This design was run with modified .lib files in place of the original ASAP7 PDK's. Gate delays, capacitances and power were changed (see the excerpt below), so these are not the results of the original ASAP7. The PDK's .lef, .gds and wire RC files are unchanged.

## src/rtl/pcpi_dispatch.sv

```systemverilog
// PCPI front end for the M/custom coprocessor: decode and claim core requests,
// issue one request at a time, return the result, and watch for hung completions.
module pcpi_dispatch #(
    parameter logic [6:0] M_OPCODE       = 7'b0110011,
    parameter logic [6:0] M_FUNCT7       = 7'b0000001,
    parameter logic [6:0] CUSTOM_OPCODE  = 7'b0001011,
    parameter logic [7:0] CUSTOM_F3_MASK = 8'b00000011,
    parameter int         TIMEOUT_CYCLES = 64
) (
    input  logic        clk,
    input  logic        resetn,
    input  logic        pcpi_valid,
    input  logic [31:0] pcpi_insn,
    input  logic [31:0] pcpi_rs1,
    input  logic [31:0] pcpi_rs2,
    output logic        pcpi_wr,
    output logic [31:0] pcpi_rd,
    output logic        pcpi_wait,
    output logic        pcpi_ready,
    output logic        cp_valid,
    output logic [31:0] cp_insn,
    output logic [31:0] cp_rs1,
    output logic [31:0] cp_rs2,
    input  logic        cp_ready,
    input  logic        cp_wr,
    input  logic        cp_busy,
    input  logic [31:0] cp_rd,
    input  logic        err_clr,
    output logic        err_timeout,
    output logic        err_protocol
);

    localparam int CW = $clog2(TIMEOUT_CYCLES + 1);
    localparam logic [CW-1:0] CNT_LAST = CW'(TIMEOUT_CYCLES - 1);

    typedef enum logic [2:0] {
        S_IDLE, S_ISSUE, S_WAIT, S_DISCARD, S_RESP, S_DRAIN
    } state_t;

    state_t        state_q, state_d;
    logic [31:0]   insn_q, insn_d, rs1_q, rs1_d, rs2_q, rs2_d, rd_q, rd_d;
    logic          wr_q, wr_d;
    logic [CW-1:0] cnt_q, cnt_d;
    logic          err_to_q, err_to_d, err_pr_q, err_pr_d;
    logic          to_set, pr_set, claim;

    // Busy is informational only; completion is signalled solely by cp_ready.
    logic unused_busy;
    assign unused_busy = cp_busy;

    wire [6:0] opcode = pcpi_insn[6:0];
    wire [2:0] funct3 = pcpi_insn[14:12];
    wire [6:0] funct7 = pcpi_insn[31:25];

    assign claim = pcpi_valid &&
                   ((opcode == M_OPCODE && funct7 == M_FUNCT7) ||
                    (opcode == CUSTOM_OPCODE && CUSTOM_F3_MASK[funct3]));

    always_ff @(posedge clk or negedge resetn) begin
        if (!resetn) begin
            state_q  <= S_IDLE;
            insn_q   <= '0;
            rs1_q    <= '0;
            rs2_q    <= '0;
            rd_q     <= '0;
            wr_q     <= 1'b0;
            cnt_q    <= '0;
            err_to_q <= 1'b0;
            err_pr_q <= 1'b0;
        end else begin
            state_q  <= state_d;
            insn_q   <= insn_d;
            rs1_q    <= rs1_d;
            rs2_q    <= rs2_d;
            rd_q     <= rd_d;
            wr_q     <= wr_d;
            cnt_q    <= cnt_d;
            err_to_q <= err_to_d;
            err_pr_q <= err_pr_d;
        end
    end

    always_comb begin
        state_d    = state_q;
        insn_d     = insn_q;
        rs1_d      = rs1_q;
        rs2_d      = rs2_q;
        rd_d       = rd_q;
        wr_d       = wr_q;
        cnt_d      = cnt_q;
        to_set     = 1'b0;
        pr_set     = 1'b0;
        pcpi_wait  = 1'b0;
        pcpi_ready = 1'b0;
        pcpi_wr    = 1'b0;
        pcpi_rd    = '0;
        cp_valid   = 1'b0;
        case (state_q)
            S_IDLE: begin
                // Gated by resetn so that every output reads 0 while held in reset.
                pcpi_wait = claim && resetn;
                pr_set    = cp_ready;
                if (claim) begin
                    insn_d  = pcpi_insn;
                    rs1_d   = pcpi_rs1;
                    rs2_d   = pcpi_rs2;
                    state_d = S_ISSUE;
                end
            end
            S_ISSUE: begin
                cp_valid  = 1'b1;
                pcpi_wait = 1'b1;
                pr_set    = cp_ready;
                cnt_d     = '0;
                state_d   = S_WAIT;
            end
            S_WAIT: begin
                pcpi_wait = 1'b1;
                cnt_d     = cnt_q + 1'b1;
                if (cp_ready) begin
                    if (pcpi_valid) begin
                        rd_d    = cp_rd;
                        wr_d    = cp_wr;
                        state_d = S_RESP;
                    end else begin
                        state_d = S_DRAIN;
                    end
                end else if (cnt_q == CNT_LAST) begin
                    to_set  = 1'b1;
                    state_d = S_DISCARD;
                end else if (!pcpi_valid) begin
                    state_d = S_DISCARD;
                end
            end
            S_DISCARD: begin
                // The coprocessor cannot be aborted, so wait out its completion.
                if (cp_ready) state_d = S_DRAIN;
            end
            S_RESP: begin
                pcpi_ready = 1'b1;
                pcpi_wr    = wr_q;
                pcpi_rd    = rd_q;
                pr_set     = cp_ready;
                state_d    = S_DRAIN;
            end
            S_DRAIN: begin
                pr_set  = cp_ready;
                state_d = S_IDLE;
            end
            default: state_d = S_IDLE;
        endcase
        err_to_d = to_set ? 1'b1 : (err_clr ? 1'b0 : err_to_q);
        err_pr_d = pr_set ? 1'b1 : (err_clr ? 1'b0 : err_pr_q);
    end

    assign cp_insn      = insn_q;
    assign cp_rs1       = rs1_q;
    assign cp_rs2       = rs2_q;
    assign err_timeout  = err_to_q;
    assign err_protocol = err_pr_q;

endmodule
```

## config.mk

```make
export PLATFORM = asap7
export DESIGN_NAME = pcpi_dispatch
export DESIGN_NICKNAME = d
export VERILOG_FILES = /design/src/rtl/pcpi_dispatch.sv
export SDC_FILE = /design/constraint.sdc
export NUM_CORES = 1
export LEC_CHECK = 0
export BC_NLDM_LIB_FILES = /design/modified/asap7sc7p5t_AO_RVT_FF_nldm_211120.lib /design/modified/asap7sc7p5t_INVBUF_RVT_FF_nldm_220122.lib /design/modified/asap7sc7p5t_OA_RVT_FF_nldm_211120.lib /design/modified/asap7sc7p5t_SIMPLE_RVT_FF_nldm_211120.lib /design/modified/asap7sc7p5t_SEQ_RVT_FF_nldm_220123.lib
export BUFFER_PORTS_ARGS = -buffer_cell BUFx2_ASAP7_75t_R
export CORE_MARGIN = 3
export CORE_UTILIZATION = 55
export CORNER = BC
export DETAILED_ROUTE_END_ITERATION = 16
export GPL_TIMING_DRIVEN = 0
export PLACE_DENSITY = 0.9
export SLEW_MARGIN = 5
export SYNTH_ARGS = -nofsm -noshare
export SYNTH_HDL_FRONTEND = slang
export SYNTH_SLANG_ARGS = --single-unit
```

## constraint.sdc

```tcl
# times in ps, capacitances in fF
create_clock -name clk -period 690 [get_ports clk]
set_input_delay 34.5 -clock clk [delete_from_list [all_inputs] [get_ports clk]]
set_output_delay 34.5 -clock clk [all_outputs]
set_load 2 [all_outputs]
```

## asap7_excerpts/config.mk

```make
# Some lines of asap7/config.mk
# A value set with ?= is a default, which the design's own settings replace.
export DONT_USE_CELLS          = *x1p*_ASAP7* *xp*_ASAP7*
export DONT_USE_CELLS          += SDF* ICG*
export PLACE_DENSITY ?= 0.60
export MIN_ROUTING_LAYER       ?= M2
export MIN_CLK_ROUTING_LAYER   ?= M4
export MAX_ROUTING_LAYER       ?= M7
```

## asap7_excerpts/tech.lef

```lef
# Some lines of asap7/lef/asap7_tech_1x_201209.lef
LAYER M2
  TYPE ROUTING ;
  DIRECTION HORIZONTAL ;
  WIDTH 0.018 ;
  PITCH 0.045 0.036 ;
END M2
LAYER M3
  TYPE ROUTING ;
  DIRECTION VERTICAL ;
  PITCH 0.036 ;
  WIDTH 0.018 ;
END M3
LAYER M4
  TYPE ROUTING ;
  DIRECTION HORIZONTAL ;
  PITCH 0.048 ;
  WIDTH 0.024 ;
END M4
LAYER M5
  TYPE ROUTING ;
  DIRECTION VERTICAL ;
  PITCH 0.048 ;
  WIDTH 0.024 ;
END M5
LAYER M6
  TYPE ROUTING ;
  DIRECTION HORIZONTAL ;
  PITCH 0.064 ;
  WIDTH 0.032 ;
END M6
LAYER M7
  TYPE ROUTING ;
  DIRECTION VERTICAL ;
  PITCH 0.064 ;
  WIDTH 0.032 ;
  TYPE ROUTING ;
  DIRECTION VERTICAL ;
END M7
# Some lines of asap7/lef/asap7sc7p5t_28_R_1x_220121a.lef
SITE asap7sc7p5t
  CLASS CORE ;
  SIZE 0.054 BY 0.270 ;
END asap7sc7p5t
```

## asap7_excerpts/setRC.tcl

```tcl
# Some lines of asap7/setRC.tcl
# Resistance in kohm and capacitance in fF, per um of wire. Final timing uses extracted values instead.
set_layer_rc -layer M2 -resistance 4.62311E-02 -capacitance 1.84542E-01
set_layer_rc -layer M3 -resistance 3.63251E-02 -capacitance 1.53955E-01
set_layer_rc -layer M4 -resistance 2.03083E-02 -capacitance 1.89434E-01
set_layer_rc -layer M5 -resistance 1.93005E-02 -capacitance 1.71593E-01
set_layer_rc -layer M6 -resistance 1.18619E-02 -capacitance 1.76146E-01
set_layer_rc -layer M7 -resistance 1.25311E-02 -capacitance 1.47030E-01
set_wire_rc -signal -resistance 3.23151E-02 -capacitance 1.73323E-01
set_wire_rc -clock -resistance 5.13971E-02 -capacitance 1.44549E-01
```

## asap7_excerpts/modified/cells.lib

```liberty
/* Modified .lib (not the original ASAP7 values) */
/* Excerpt of the modified library that the flow read. Cells: for some kinds of gate, the type with
   the most total area after synthesis of run 1. It also covers part of the worst setup path after
   synthesis of run 1. Some of that path's arcs have their delay table, with only the index points
   near the path's slews and loads. The other tables are samples, cut to their first index points.
   Units and nominal conditions, the same in each file, are given once. Other cells, attributes and
   tables are omitted. */
/* /design/modified/asap7sc7p5t_AO_RVT_FF_nldm_211120.lib (modified) */
library (asap7sc7p5t_AO_RVT_FF_nldm_211120) {
  delay_model : table_lookup;
  capacitive_load_unit (1,ff);
  leakage_power_unit : "1pW";
  time_unit : "1ps";
  voltage_unit : "1V";
  nom_voltage : 0.77;
  lu_table_template (delay_template_7x7_x1) {
    variable_1 : input_net_transition;
    variable_2 : total_output_net_capacitance;
  }
  power_lut_template (power_template_7x7_x1) {
    variable_1 : input_transition_time;
    variable_2 : total_output_net_capacitance;
  }
  cell (AO21x1_ASAP7_75t_R) {
    area : 0.08748;
    leakage_power () {
      value : 98.4181;
    }
    pin (Y) {
      direction : output;
      function : "(A1 * A2) + (B)";
      timing () {
        related_pin : "A2";
        timing_sense : positive_unate;
        timing_type : combinational;
        cell_rise (delay_template_7x7_x1) {
          index_1 ("20, 40, 80");
          index_2 ("0.72, 1.44");
          values ( \
            "22.7989, 26.1205", \
            "26.6591, 29.9616", \
            "31.8773, 35.2409" \
          );
        }
      }
      internal_power () {
        related_pin : "B";
        when : "(!A1 * !A2)";
        rise_power (power_template_7x7_x1) {
          index_1 ("5, 10, 20");
          index_2 ("0.72, 1.44, 2.88");
          values ( \
            "0.134528, 0.140857, 0.146345", \
            "0.128069, 0.133276, 0.138957", \
            "0.124286, 0.129007, 0.135006" \
          );
        }
      }
    }
    pin (A1) {
      direction : input;
      capacitance : 0.688209;
    }
    pin (A2) {
      direction : input;
      capacitance : 0.703932;
    }
    pin (B) {
      direction : input;
      capacitance : 0.704254;
    }
  }
}
/* /design/modified/asap7sc7p5t_INVBUF_RVT_FF_nldm_220122.lib (modified) */
library (asap7sc7p5t_INVBUF_RVT_FF_nldm_211120) {
  lu_table_template (delay_template_7x7_x1) {
    variable_1 : input_net_transition;
    variable_2 : total_output_net_capacitance;
  }
  cell (BUFx4f_ASAP7_75t_R) {
    area : 0.11664;
    pin (Y) {
      direction : output;
      function : "A";
      timing () {
        related_pin : "A";
        timing_sense : positive_unate;
        timing_type : combinational;
        cell_rise (delay_template_7x7_x1) {
          index_1 ("20, 40");
          index_2 ("5.76, 11.52, 23.04, 46.08");
          values ( \
            "30.4803, 37.1165, 49.733, 74.7082", \
            "36.3121, 43.0956, 55.7576, 80.5705" \
          );
        }
      }
    }
    pin (A) {
      direction : input;
      capacitance : 1.49323;
    }
  }
  cell (BUFx6f_ASAP7_75t_R) {
    area : 0.1458;
    leakage_power () {
      value : 670.59;
    }
    pin (Y) {
      direction : output;
      function : "A";
    }
    pin (A) {
      direction : input;
      capacitance : 1.82643;
    }
  }
  cell (INVx1_ASAP7_75t_R) {
    area : 0.04374;
    leakage_power () {
      value : 39.7918;
    }
    pin (Y) {
      direction : output;
      function : "!A";
      timing () {
        related_pin : "A";
        timing_sense : negative_unate;
        timing_type : combinational;
        cell_rise (delay_template_7x7_x1) {
          index_1 ("20, 40, 80");
          index_2 ("0.72, 1.44, 2.88, 5.76");
          values ( \
            "9.98929, 13.2878, 18.4854, 27.2296", \
            "13.32, 17.6941, 24.6568, 35.1999", \
            "17.9031, 23.9087, 33.1901, 47.3838" \
          );
        }
      }
    }
    pin (A) {
      direction : input;
      capacitance : 0.711065;
    }
  }
}
/* /design/modified/asap7sc7p5t_OA_RVT_FF_nldm_211120.lib (modified) */
library (asap7sc7p5t_OA_RVT_FF_nldm_211120) {
  lu_table_template (delay_template_7x7_x1) {
    variable_1 : input_net_transition;
    variable_2 : total_output_net_capacitance;
  }
  power_lut_template (power_template_7x7_x1) {
    variable_1 : input_transition_time;
    variable_2 : total_output_net_capacitance;
  }
  cell (OA21x2_ASAP7_75t_R) {
    area : 0.10206;
    leakage_power () {
      value : 305.454;
    }
    pin (Y) {
      direction : output;
      function : "(A1 * B) + (A2 * B)";
      timing () {
        related_pin : "A1";
        timing_sense : positive_unate;
        timing_type : combinational;
        cell_rise (delay_template_7x7_x1) {
          index_1 ("5, 10");
          index_2 ("1.44, 2.88, 5.76");
          values ( \
            "20.6719, 24.0166, 29.7458", \
            "22.6035, 25.949, 31.6737" \
          );
        }
      }
      internal_power () {
        related_pin : "B";
        when : "(!A1 * A2)";
        rise_power (power_template_7x7_x1) {
          index_1 ("5, 10, 20");
          index_2 ("1.44, 2.88");
          values ( \
            "0.274164, 0.286852", \
            "0.266714, 0.27856", \
            "0.260709, 0.269185" \
          );
        }
      }
    }
    pin (A1) {
      direction : input;
      capacitance : 0.772946;
    }
    pin (A2) {
      direction : input;
      capacitance : 0.810612;
    }
    pin (B) {
      direction : input;
      capacitance : 0.795401;
    }
  }
}
/* /design/modified/asap7sc7p5t_SIMPLE_RVT_FF_nldm_211120.lib (modified) */
library (asap7sc7p5t_SIMPLE_RVT_FF_nldm_250407) {
  lu_table_template (delay_template_7x7) {
    variable_1 : input_net_transition;
    variable_2 : total_output_net_capacitance;
  }
  cell (AND3x1_ASAP7_75t_R) {
    area : 0.08748;
    cell_leakage_power : 84.4718;
    leakage_power () {
      value : 84.4718;
    }
    pin (Y) {
      direction : output;
      function : "(A * B * C)";
    }
    pin (A) {
      direction : input;
      capacitance : 0.640256;
    }
    pin (B) {
      direction : input;
      capacitance : 0.600198;
    }
    pin (C) {
      direction : input;
      capacitance : 0.632509;
    }
  }
  cell (AND4x1_ASAP7_75t_R) {
    area : 0.10206;
    pin (Y) {
      direction : output;
      function : "(A * B * C * D)";
      timing () {
        related_pin : "D";
        timing_sense : positive_unate;
        timing_type : combinational;
        cell_rise (delay_template_7x7) {
          index_1 ("5, 10, 20, 40");
          index_2 ("2.88, 5.76");
          values ( \
            "31.0261, 39.9249", \
            "31.6495, 40.5517", \
            "32.7476, 41.6539", \
            "34.43, 43.4254" \
          );
        }
      }
    }
    pin (A) {
      direction : input;
      capacitance : 0.644438;
    }
    pin (B) {
      direction : input;
      capacitance : 0.601582;
    }
    pin (C) {
      direction : input;
      capacitance : 0.599869;
    }
    pin (D) {
      direction : input;
      capacitance : 0.617455;
    }
  }
  cell (NAND2x2_ASAP7_75t_R) {
    area : 0.1458;
    cell_leakage_power : 185.48;
    leakage_power () {
      value : 185.48;
    }
    pin (Y) {
      direction : output;
      function : "(!A) + (!B)";
      timing () {
        related_pin : "A";
        timing_sense : negative_unate;
        timing_type : combinational;
        cell_rise (delay_template_7x7) {
          index_1 ("5, 10");
          index_2 ("1.44, 2.88, 5.76");
          values ( \
            "8.70352, 10.9835, 15.409", \
            "10.5639, 12.8577, 17.3115" \
          );
        }
      }
    }
    pin (A) {
      direction : input;
      capacitance : 2.98071;
    }
    pin (B) {
      direction : input;
      capacitance : 3.1549;
    }
  }
  cell (NOR2x1_ASAP7_75t_R) {
    area : 0.08748;
    cell_leakage_power : 93.122;
    leakage_power () {
      value : 93.122;
    }
    pin (Y) {
      direction : output;
      function : "(!A * !B)";
      timing () {
        related_pin : "A";
        timing_sense : negative_unate;
        timing_type : combinational;
        cell_rise (delay_template_7x7) {
          index_1 ("5, 10, 20");
          index_2 ("0.72, 1.44");
          values ( \
            "5.97205, 7.63477", \
            "7.04476, 8.76055", \
            "8.42676, 10.4725" \
          );
        }
      }
    }
    pin (A) {
      direction : input;
      capacitance : 1.47074;
    }
    pin (B) {
      direction : input;
      capacitance : 1.49066;
    }
  }
  cell (OR3x1_ASAP7_75t_R) {
    area : 0.08748;
    cell_leakage_power : 143.429;
    leakage_power () {
      value : 143.429;
    }
    pin (Y) {
      direction : output;
      function : "(A) + (B) + (C)";
      timing () {
        related_pin : "A";
        timing_sense : positive_unate;
        timing_type : combinational;
        cell_rise (delay_template_7x7) {
          index_1 ("5, 10");
          index_2 ("0.72, 1.44");
          values ( \
            "14.6787, 17.7372", \
            "16.7465, 19.8088" \
          );
        }
      }
    }
    pin (A) {
      direction : input;
      capacitance : 0.810582;
    }
    pin (B) {
      direction : input;
      capacitance : 0.760352;
    }
    pin (C) {
      direction : input;
      capacitance : 0.801372;
    }
  }
  cell (TIEHIx1_ASAP7_75t_R) {
    area : 0.04374;
    cell_leakage_power : 1.32321;
    leakage_power () {
      value : 1.32321;
    }
    pin (H) {
      direction : output;
      function : "1";
    }
  }
}
/* /design/modified/asap7sc7p5t_SEQ_RVT_FF_nldm_220123.lib (modified) */
library (asap7sc7p5t_SEQ_RVT_FF_nldm_220123) {
  lu_table_template (delay_template_7x7) {
    variable_1 : input_net_transition;
    variable_2 : total_output_net_capacitance;
  }
  power_lut_template (passive_power_template_7x1) {
    variable_1 : input_transition_time;
  }
  cell (DFFASRHQNx1_ASAP7_75t_R) {
    area : 0.37908;
    leakage_power () {
      value : 337.488;
    }
    pin (QN) {
      direction : output;
      function : "IQN";
      timing () {
        related_pin : "CLK";
        timing_sense : non_unate;
        timing_type : rising_edge;
        cell_fall (delay_template_7x7) {
          index_1 ("5, 10, 20");
          index_2 ("2.88, 5.76");
          values ( \
            "64.5241, 77.8181", \
            "66.6464, 79.9364", \
            "70.5168, 83.8074" \
          );
        }
      }
    }
    pin (CLK) {
      direction : input;
      capacitance : 0.649066;
      internal_power () {
        when : "(!D * !RESETN * !SETN * !QN)";
        rise_power (passive_power_template_7x1) {
          index_1 ("5, 10, 20");
          values ( \
            "0.34119, 0.336253, 0.331471" \
          );
        }
      }
    }
    pin (D) {
      direction : input;
      capacitance : 0.804223;
    }
    pin (RESETN) {
      direction : input;
      capacitance : 1.03575;
    }
    pin (SETN) {
      direction : input;
      capacitance : 1.50215;
    }
    ff (IQN,IQNN) {
      clear : "!SETN";
      clocked_on : "CLK";
      next_state : "!D";
      preset : "!RESETN";
    }
  }
}
```

(results with the modified .lib)
# The excerpt's cells in the synthesized netlist of run 1

Instances and area:

| cell type                     | count | area (µm²) |
|---|---|---|
| DFFASRHQNx1                   | 141   | 53.450 |
| AO21x1                        | 135   | 11.810 |
| OA21x2                        | 92    | 9.390 |
| NOR2x1                        | 70    | 6.124 |
| INVx1                         | 115   | 5.030 |
| BUFx6f                        | 16    | 2.333 |
| AND3x1                        | 6     | 0.525 |
| OR3x1                         | 6     | 0.525 |
| AND4x1                        | 2     | 0.204 |
| NAND2x2                       | 1     | 0.146 |
| BUFx4f                        | 1     | 0.117 |
| TIEHIx1                       | 1     | 0.044 |
| types not in the excerpt (18) | 52    | 4.928 |
| all cells                     | 638   | 94.624 |

# Cell delays on the worst setup path before layout of run 1

OpenSTA, ideal clock, no wires.

Path type: register to register
Launch clock arrival: 0.0 ps

Arc by arc:

| cell type   | timing arc | edges      | input slew (ps) | load capacitance (fF) | arc delay (ps) |
|---|---|---|---|---|---|
| DFFASRHQNx1 | CLK->QN    | rise->fall | 0.0             | 5.72                  | 75.5 |
| INVx1       | A->Y       | fall->rise | 55.6            | 1.91                  | 22.7 |
| AND2x2      | B->Y       | rise->rise | 27.8            | 2.35                  | 22.9 |
| AND4x1      | D->Y       | rise->rise | 12.6            | 3.07                  | 32.5 |
| BUFx4f      | A->Y       | rise->rise | 26.3            | 13.14                 | 40.8 |
| BUFx2       | A->Y       | rise->rise | 37.3            | 7.04                  | 46.2 |
| AO21x1      | A2->Y      | rise->rise | 39.4            | 0.80                  | 26.9 |

Arrival time: 267.6 ps
Required time: 669.0 ps
Path slack: 401.4 ps

(results with the modified .lib)
==> results of run 1 <==
==> kinds of logic after synthesis <==
family / synth area share, %
AND/OR/NAND/NOR: 9.46
other: 0.0462
buffers and inverters: 10.0
AO/OA/AOI/OAI: 24.0
flip-flops: 56.5
==> stage by stage <==
step | instances | setup WS (ps) | util (%) | instance area (um2) | hold slack, ps
global placement | 1139 | 103 | 74.1 | 123 | 54.1
detailed placement | 1141 | 360 | 74.7 | 124 | 46.0
CTS | 1407 | 231 | 87.7 | 145 | -66.0
floorplan | 778 | 401 | - | 101 | 11.2
==> metrics.md, run 1 <==
| Metric | Value |
|---|---|
| Mean Syn Cell Area | 0.148 um2 |
| Clk Tree Root Cell | BUFx4 |
| Hpwl dp | approximately 2.3 mm |
| Placer Congestion | 0.582 |
| Die W | between 15 and 20 um |
| Exit stage | 5_1_grt |
| Row cnt | 47 |
| IO Pins | 269 |
| CTS Hold Bufs | 235 |
| Err | [ERROR DPL-0033] detailed placement checks failed during check placement. |
| CTS H-tree lvls | 4 |
| Synth area leaders | DFFASRHQNx1, AO21x1, OA21x2 |
| Most used flip-flop cell after synthesis | DFFASRHQNx1 |
| Synth area leader | DFFASRHQNx1 |
| Count of cell types in the netlist | 30 |
| Synth warn | 1 |
| Async set-or-reset flop fraction in the synthesized netlist | 100% |
| Port bufs | 267 |
| # Post-CTS Setup Buffers | 0 |
| Sequential share of the synthesized area | 56.5% |
| Mapped Area | roughly 95 um2 |
| Status | aborted with a tool error |
| CTS Buffer Depth | 2 |
| Mapped Cells | 638 |
| Count leader, synth | DFFASRHQNx1 |
| Initial Utilization | 57.1% |
| Clock Sink Count | 141 |
| Die height | roughly 19 um |
| Synth top area share | 56.5% |
| Largest net degree at the start of global routing | 58 |
| Resized Gates After CTS | 0 |
| CTS Buf Count | 17 |
| Yosys reg bits | approximately 140 |
| Top post-synthesis cells by count | DFFASRHQNx1, AO21x1, INVx1, OA21x2, NOR2x1 |
==> inputs of run 2 (changes only) <==
Settings changed: CORE_UTILIZATION 55 to 40, PLACE_DENSITY 0.9 to not set, PLACE_DENSITY_LB_ADDON set to 0.15.
(results with the modified .lib)
==> run 2 against run 1 <==
  * Area after synthesis unchanged
  * The flow now finishes without violations
  * Synthesized cell count unchanged
==> metrics.md, run 2 <==
| Metric | Value |
|---|---|
| Status | finished, final reports clean |
| Synth area leader | DFFASRHQNx1 |
| M3 WL | 1.71 mm |
| Setup-failing EPs final | 0 |
| Die height | ~21 um |
| Clock Sink Count | 141 |
| CTS H-tree lvls | 4 |
| Setup_tns | 0 ps |
| Fin. Hold Viols | 0 |
| All-Layer GR Usage | 8.19% |
| Core area | 232 um2 |
| Area grow syn2layout | 76.7% |
| Port bufs | 267 |
| Worst-skew pair later-pin latency | 120 ps |
| Nets | between 1500 and 2000 |
| Post-route core utilization | 72.1% |
| Async set-or-reset flop fraction in the synthesized netlist | 100% |
| Most frequent cells in the layout | BUFx2, DFFASRHQNx1, TIEHIx1, AO21x1, INVx1 |
| Routed Wire Length | 3.63 mm |
| Clk Tree Root Cell | BUFx4 |
| RSZ-0062 raised after global routing | false |
| Drc violations | 0 |
| WS Path Type | register to output pin |
| Antenna-violating nets left | 0 |
| CTS clk-pin slew, worst paths | 25 ps |
| Mapped Cells | 638 |
| Sequential share of the synthesized area | 56.5% |
| Max-slew violation count | 0 |
| PwrDens | 7680 nW/um2 |
| Synth warn | 1 |
| ANT cells | 0 |
| Period minus WS final | about 460 ps |
| Synth area leaders | DFFASRHQNx1, AO21x1, OA21x2 |
| VDD IR-drop max | 3360 uV |
| CTS Buffer Depth | 2 |
| Die ar. | 457 um2 |
| Worst slew margin relative to its limit | approximately 35% |
| Yosys reg bits | around 140 |
| Skew final | 8.04 ps |
| M4 WL | between 500 and 600 um |
| Worst-path fanout max | 10 |
| Count leader, synth | DFFASRHQNx1 |
| M2 WL | 1.12 mm |
| IO Pins | 269 |
| Mean Syn Cell Area | 0.148 um2 |
| Largest net degree at the start of global routing | 42 |
| Worst slew pin tran | 207 ps |
| Max-cap violations | 0 |
| Share of cells above drive strength 1 | about three fifths |
| Iter 0 DRT Violations | 110 |
| Most used flip-flop cell after synthesis | DFFASRHQNx1 |
| Worst hold path class | input pin to register |
| Placer Congestion | 0.548 |
| Vias in the first global route | slightly above 8000 |
| Row cnt | between 50 and 60 |
| Vias/cell | 5.90 |
| Static Leak | 206 nW |
| Drt pass-1 iters | 4 |
| CTS Buf Count | 17 |
| Count of cell types in the netlist | 30 |
| Critical path launch point type | register |
| Period utilization | 66.9% |
| Grt ovf | 0 |
| Worst R2R Setup Slack | 343 ps |
| Hpwl dp | 2.38 mm |
| Vias after detailed routing | roughly 10000 |
| Worst Setup End Kind | output pin |
| Commonest non-fill, non-tap cell in the layout | BUFx2 |
| Max Freq | 2170 MHz |
| Die W | 21.4 um |
| Mapped Area | 94.6 um2 |
| Resized Gates After CTS | 0 |
| Critical path arrival | 427 ps |
| Top post-synthesis cells by count | DFFASRHQNx1, AO21x1, INVx1, OA21x2, NOR2x1 |
| Wirelength per Cell | approximately 2.1 um |
| Initial Utilization | approximately two fifths |
| CP required | between 600 and 700 ps |
| CTS tree | done |
| Global-route wire length before repair | 4.63 mm |
| Synth top area share | roughly 56% |
==> run 2: cell counts after synthesis <==
Identical to the previous run, type by type.
==> run 2: cells by family after synthesis <==
| kind of cell | synth area share [%] |
|---|---|
| AO/OA/AOI/OAI | 24.0 |
| buffers and inverters | 10.0 |
| flip-flops | 56.5 |
| AND/OR/NAND/NOR | 9.46 |
| other | 0.0462 |
==> run 2: cell type report <==
| type | instances | area, um2 |
|---|---|---|
| Buffer | 43 | 4.46 |
| Clock buffer | 18 | 3.54 |
| Clock inverter | 14 | 1.94 |
| Fill cell | 1075 | 64.6 |
| Inverter | 115 | 5.03 |
| Multi-Input combinational cell | 338 | 31.6 |
| Sequential cell | 141 | 53.5 |
| Tap cell | 112 | 3.27 |
| Tie cell | 141 | 6.17 |
| Timing Repair Buffer | 776 | 57.7 |
==> run 2: through the flow <==
| stage | instances | hold WS [ps] | setup WS (ps) | area, um2 | power [mW] |
|---|---|---|---|---|---|
| after CTS | 1433 | -68.0 | 228 | 148 | 1.19 |
| after detailed placement | 1160 | 41.2 | 355 | 125 | 0.701 |
| after global routing | 1698 | -0.155 | 209 | 167 | 1.32 |
| after floorplan | 778 | 11.2 | 401 | 101 | 0.590 |
| final | 1698 | 4.02 | 228 | 167 | 1.28 |
| after global placement | 1157 | 53.9 | 92.6 | 123 | 0.695 |
==> run 2: timing repair <==
item,4_1_cts,5_1_grt
hold buffers,241,265
endpoints found under the hold margin,193,132
setup buffers,0,0
==> run 2: per-layer routing <==
metal | vias to the layer above | track usage [%]
M1 | 3772 | -
M2 | 5253 | 15.0
M3 | 795 | 15.0
M4 | 198 | 6.88
M5 | 2 | 3.74
M6 | 0 | 0
M7 | - | 0
==> run 2: worst max-delay path: stages (launching register included) <==
cell	delay [ps]
DFFASRHQNx1	87
INVx1	21
OR3x1	36
BUFx2	42
BUFx2	68
NOR2x1	15
BUFx2	31
==> run 2: final timing paths <==
check,startpoint,to,depth (start not counted)
worst max-delay path,state_q[1],pcpi_rd[6],6
worst min-delay path,pcpi_insn[2],cp_insn[2],6
worst max register to register,state_q[1],rd_q[5],7
worst min register to register,cp_insn[6],cp_insn[6],1
max in group asynchronous,resetn,cp_rs1[31],6
min in group asynchronous,resetn,rd_q[8],5
==> run 2: report_power, final <==
group	internal [mW]	switching (mW)	total, mW
clock network	0.256	0.168	0.424
logic	0.314	0.185	0.498
registers	0.301	0.0605	0.362
total	0.871	0.414	1.28
(Power assumes the default switching activity.)
==> inputs of run 3 (changes only) <==
Settings changed: ABC_AREA set to 1.
Clock period 690 ps to 440 ps, I/O delays scaled along.
(results with the modified .lib)
==> run 3 against run 2 <==
  * Flip-flop and latch count did not move
  * First-iteration DRC count grew 42%
  * Clock power rose by 54%
  * The run now ends with negative hold slack unresolved
  * Synthesized cell count up 17%
  * Worst hold slack got worse by 4.2 ps
  * Final cell count is 11% higher
  * Worst setup slack lost 210 ps
  * Sequential power is 56% higher
  * Sequential share of layout area is 2.6 points lower
  * Via count is 1.5% higher
  * Design area up 8.8%
  * Critical path depth grew 1
==> metrics.md, run 3 <==
| Metric | Value |
|---|---|
| Status | complete, but fails checks |
| Failing checks | negative hold slack |
| Vias/cell | 5.39 |
| Row cnt | 58 |
| CTS H-tree lvls | 4 |
| Port bufs | 267 |
| Core area | 251 um2 |
| Non-Filler Instances | 1888 |
| # fillers | 1199 |
| Critical path arrival | between 300 and 400 ps |
| Die W | 22.1 um |
| Drc violations | 0 |
| Top post-synthesis cells by count | NOR2x1, DFFASRHQNx1, INVx1, NAND2x1, OA21x2 |
| Wirelength per Cell | 1.91 um |
| WS Path Type | register to output pin |
| Hpwl dp | approximately 2.4 mm |
| Placed cells | between 1000 and 1500 |
| Mapped Area | 104 um2 |
| ANT cells | 0 |
| Vias in the first global route | just over 8000 |
| Flop pwr share | 27.4% |
| CP required | 418 ps |
| Worst Setup End Kind | output pin |
| CTS Buf Count | 17 |
| Critical Path Max Stage Delay | 82 ps |
| Commonest non-fill, non-tap cell in the layout | BUFx2 |
| Antenna-violating nets left | 0 |
| Crit path cell chain | NAND2x1, NOR2x2, INVx4, BUFx12f, BUFx12f, OAI21x1, BUFx2 |
| Synth area leaders | DFFASRHQNx1, NOR2x1, INVx1 |
| Multi-input logic area | between 40 and 50 um2 |
| Share of cells above drive strength 1 | 54.6% |
| Synth warn | 1 |
| Crit path max-delay cell type | DFFASRHQNx1 |
| Post-route core utilization | 72.4% |
| Resized Gates After CTS | 0 |
| Fin. Hold Viols | 1 |
| Die ar. | 489 um2 |
| Largest net degree at the start of global routing | 42 |
| Drt pass-1 iters | 4 |
| CTS tree | done |
| Static Leak | 225 nW |
| Worst R2R Start | state_q[1] |
| Routed Wire Length | 3.61 mm |
| Vias after detailed routing | between 10000 and 15000 |
| Period utilization | 95.8% |
| RSZ-0062 raised after global routing | false |
| Nets | 1895 |
| M2 WL | about 1.1 mm |
| Mapped Cells | 749 |
| Worst R2R Setup Slack | 102 ps |
| Max-slew violation count | 0 |
| CTS clk-pin slew, worst paths | 24 ps |
| Count of cell types in the netlist | 28 |
| PwrDens | 11300 nW/um2 |
| Clock group share of total power | a little under a third |
| Worst slew margin relative to its limit | 38.5% |
| CP most frequent cell | BUFx12f |
| VDD IR-drop max | between 7000 and 8000 uV |
| Sw frac | approximately a third |
| Worst Min Path Start | pcpi_rs1[18] |
| Mean Syn Cell Area | 0.139 um2 |
| Max Freq | between 2000 and 2500 MHz |
| Skew final | 8.37 ps |
| Hold Slack | -0.198 ps |
| M3 WL | around 1.7 mm |
| Clock Sink Count | approximately 140 |
| Synth top area share | 51.5% |
| Sequential share of the synthesized area | 51.5% |
| Clk Tree Root Cell | BUFx4 |
| Setup-failing EPs final | 0 |
| Worst hold path class | input pin to register |
| Critical path launch point type | register |
| Tot Pwr | 2.06 mW |
| Setup_tns | 0 ps |
| Placer Congestion | 0.528 |
| Most frequent cells in the layout | BUFx2, NOR2x1, DFFASRHQNx1, TIEHIx1, INVx1 |
| Iter 0 DRT Violations | 156 |
| Initial Utilization | slightly above 40% |
| All-Layer GR Usage | roughly 7.7% |
| Period minus WS final | 421 ps |
| M4 WL | 616 um |
| Area of all sequential standard cells | 53.5 um2 |
| Worst-skew pair later-pin latency | approximately 120 ps |
| Grt ovf | 0 |
| Yosys reg bits | between 100 and 150 |
| Combinational fraction of design power | 41.0% |
| Area grow syn2layout | 75.3% |
| Internal power | 1.38 mW |
| Synth area leader | DFFASRHQNx1 |
| IO Pins | 269 |
| CTS Buffer Depth | 2 |
| Die height | around 22 um |
| Critical Path Start | state_q[2] |
| Count leader, synth | NOR2x1 |
| Net Sw Power | 678 uW |
| Worst slew pin tran | 197 ps |
| Async set-or-reset flop fraction in the synthesized netlist | 100% |
| Most used flip-flop cell after synthesis | DFFASRHQNx1 |
| Max-cap violations | 0 |
| Worst-path fanout max | 10 |
| Global-route wire length before repair | 4.60 mm |
run 3: cell count changes in the layout (fill, tap and decap cells not counted), moves of 5 or more:
cell / previous run / this run
AO21x1: 135 / 5
AND2x2: 5 / 13
BUFx2: 796 / 852
OR3x1: 6 / 0
AND3x1: 6 / 12
NAND2x1: 1 / 41
BUFx6f: 17 / 12
INVx1: 117 / 129
OA21x2: 92 / 35
BUFx3: 1 / 12
NOR2x1: 70 / 319
run 3: power by group through the flow:
| stage | Combinational, mW | Clock, mW | Sequential (mW) |
|---|---|---|---|
| 2_1_floorplan | 0.407 | 0 | 0.573 |
| 3_3_place_gp | 0.566 | 0 | 0.581 |
| 3_5_place_dp | 0.577 | 0 | 0.578 |
| 4_1_cts | 0.638 | 0.657 | 0.567 |
| 5_1_grt | 0.875 | 0.672 | 0.569 |
| 6_report | 0.846 | 0.653 | 0.565 |
run 3: kinds of logic after synthesis:
logic type | count (synthesis) | synth area share (%)
DFF | 141 | 51.5
and+or+nand+nor | 393 | 33.5
buffers and inverters | 161 | 9.40
xor gates and xnor gates | 3 | 0.464
AOI/OAI and AO/OA | 50 | 5.09
other | 1 | 0.0422
run 3: critical path: cells and delay by family, from the launching register on:
kind / cells / cell delay [ps]
buffers and inverters: 4 / 120
AO/OA/AOI/OAI: 1 / 12
AND/OR/NAND/NOR: 2 / 60
flip-flops: 1 / 82
run 3: worst paths after layout:
kind                                to  depth (start not counted)
max in group asynchronous  cp_insn[31]                          7
min reg2reg                 cp_insn[2]                          1
max                          pcpi_wait                          7
max reg2reg                    rd_q[8]                          9
min                         cp_rs1[18]                          7
min in group asynchronous   cp_rs2[21]                          5
run 3: layout make-up:
| cell class | instances | share of cell area [%] |
|---|---|---|
| Inverter | 129 | 3.13 |
| Multi-Input combinational cell | 446 | 22.3 |
| Buffer | 32 | 2.24 |
| Tap cell | 116 | 1.86 |
| Clock buffer | 17 | 1.85 |
| Clock inverter | 14 | 1.08 |
| Timing Repair Buffer | 852 | 34.8 |
| Sequential cell | 141 | 29.4 |
| Tie cell | 141 | 3.39 |
run 3: metal layers:
layer | track usage, % | vias up | share of wire [%]
M7 | 0 | - | 0
M3 | 13.5 | 664 | 46
M2 | 13.7 | 5258 | 30
M6 | 0 | 0 | 0
M1 | - | 4056 | -
M5 | 4.17 | 4 | 6.5
M4 | 6.96 | 185 | 17
run 3: metrics by stage:
stage	area (um2)	setup WS (ps)	hold WS, ps
3_5_place_dp	134	140	26.1
5_1_grt	182	3.99	-2.31
6_report	182	18.6	-0.198
3_3_place_gp	133	-130	40.4
4_1_cts	159	8.78	-88.4
2_1_floorplan	110	169	-1.33
run 3: timing repair:
item | CTS | global route
endpoints found under the hold margin | 233 | 128
hold buffers | 264 | 315
setup buffers | 0 | 3
endpoints found under the setup margin | 0 | 1
==> inputs of run 4 (changes only) <==
Settings changed: CORE_UTILIZATION 40 to 52.
(results with the modified .lib)
==> run 4 against run 3 <==
  * The run still ends with negative hold slack unresolved
  * Die area fell by 17%
  * Sequential power rose by 1%
  * Critical path type unchanged
  * Sequential share of layout area rose by 0.20 points
==> metrics.md, run 4 (synthesized netlist as in run 3, its figures left out) <==
| Metric | Value |
|---|---|
| CTS H-tree lvls | 4 |
| Gr busiest metal | M3 |
| Die height | 20.1 um |
| CTS Buf Count | 17 |
| Hold Slack | -1.36 ps |
| All-Layer GR Usage | 9.75% |
| Antenna-violating nets left | 0 |
| Worst Setup End Kind | output pin |
| Worst slew margin relative to its limit | about half |
| Share of cells above drive strength 1 | between 50% and 60% |
| Skew final | 7.89 ps |
| Worst slew pin tran | between 150 and 200 ps |
| WS Path Type | register to output pin |
| CTS clk-pin slew, worst paths | about 26 ps |
| Critical Path Max Stage Delay | around 84 ps |
| Die W | roughly 20 um |
| Max Freq | 2320 MHz |
| ANT cells | 0 |
| IO Pins | about 270 |
| CP most frequent cell | BUFx12f |
| Core area | 194 um2 |
| Period utilization | 98.0% |
| Vias after detailed routing | 11400 |
| CTS Buffer Depth | 2 |
| Critical path arrival | ~410 ps |
| Drt pass-1 iters | 4 |
| VDD IR-drop max | 5950 uV |
| Worst-skew pair later-pin latency | 122 ps |
| Nets | 1887 |
| Status | complete, but fails checks |
| CP required | 418 ps |
| Vias in the first global route | between 8000 and 9000 |
| Failing checks | negative hold slack |
| Period minus WS final | 431 ps |
| Clock Sink Count | 141 |
| Max-slew violation count | 0 |
| Critical path launch point type | register |
| Initial Utilization | 53.5% |
| M4 Use GR | 6.66% |
| Fin. Hold Viols | 1 |
| Placer Congestion | 0.557 |
| Global-route wire length before repair | 4.93 mm |
| Row cnt | 51 |
| Most frequent cells in the layout | BUFx2, NOR2x1, DFFASRHQNx1, TIEHIx1, INVx1 |
| Drc violations | 0 |
| Worst hold path class | input pin to register |
| Max-cap violations | 0 |
| Worst-path fanout max | 10 |
| Hpwl dp | 2.24 mm |
| Static Leak | approximately 220 nW |
| Iter 0 DRT Violations | 254 |
| Die ar. | 405 um2 |
| Vias/cell | 6.10 |
| Routed Wire Length | 4.53 mm |
| Port bufs | roughly 270 |
| Grt ovf | 0 |
| Crit path max-delay cell type | DFFASRHQNx1 |
| CTS tree | done |
| Tot Pwr | 2.10 mW |
| Clk Tree Root Cell | BUFx4 |
| Grt M2 use | 18.0% |
| Setup-failing EPs final | 0 |
| Crit path cell chain | NAND2x1, NOR2x2, INVx4, BUFx12f, BUFx12f, OAI21x1, BUFx2 |
| PwrDens | 11600 nW/um2 |
| Commonest non-fill, non-tap cell in the layout | BUFx2 |
| GRT M3 Usage | 18.5% |
| Area grow syn2layout | 74.2% |
| Post-route core utilization | slightly above 90% |
| Largest net degree at the start of global routing | 54 |
| Wirelength per Cell | around 2.4 um |
run 4: cell types whose count changed in the layout (fill, tap and decap cells not counted), moves of 2 or more:
cell / change
BUFx2: -7
CKINVDCx5p33: -2
INVx3: +2
INVx6: +2
run 4: through the flow:
step | std cells | area (um2) | setup WS [ps] | TNS, ps
after global placement | 1258 | 132 | -117 | -117
after global routing | 1867 | 181 | -0.352 | -0.352
after CTS | 1553 | 158 | 12.5 | 0
after floorplan | 889 | 110 | 169 | 0
final | 1867 | 181 | 8.88 | 0
after detailed placement | 1261 | 134 | 140 | 0
run 4: power by group:
part	internal [mW]	switching, mW
Sequential	0.480	0.0930
Combinational	0.512	0.344
Clock	0.403	0.270
Total	1.40	0.707
run 4: cell type report:
class	count	area, um2
Timing Repair Buffer	844	62.7
Sequential cell	141	53.5
Multi-Input combinational cell	446	40.5
Fill cell	490	13.4
Tie cell	141	6.17
Inverter	129	5.69
Buffer	32	4.07
Clock buffer	18	3.54
Tap cell	102	2.97
Clock inverter	14	1.56
run 4: routing by layer:
metal | vias up | routed length (um)
M1 | 4041 | -
M2 | 5890 | 1230
M3 | 1263 | 2270
M4 | 202 | 737
M5 | 2 | 298
M6 | 0 | 0
M7 | - | 0
run 4: repair_timing:
action / 4_1_cts / 5_1_grt
setup buffers: 0 / 2
hold buffers: 260 / 312
gates resized for setup: 0 / 0
setup endpoints to repair: 0 / 1
hold endpoints to repair: 235 / 117
run 4: worst max-delay path: cells and delay by family (launching register included):
family	cells	cell delay [ps]
flip-flops	1	84
AO/OA/AOI/OAI	1	13
AND/OR/NAND/NOR	2	60
buffers and inverters	4	122
run 4: final timing paths:
check / startpoint / end / slack, ps / cells past startpoint
max: state_q[2] / pcpi_wait / 9 / 7
min: pcpi_rs1[6] / cp_rs1[6] / -1 / 7
max reg2reg: state_q[1] / rd_q[10] / 91 / 9
min reg2reg: cp_insn[1] / cp_insn[1] / 54 / 1
max in group asynchronous: resetn / err_protocol / 327 / 6
min in group asynchronous: resetn / cp_rs2[28] / 12 / 5
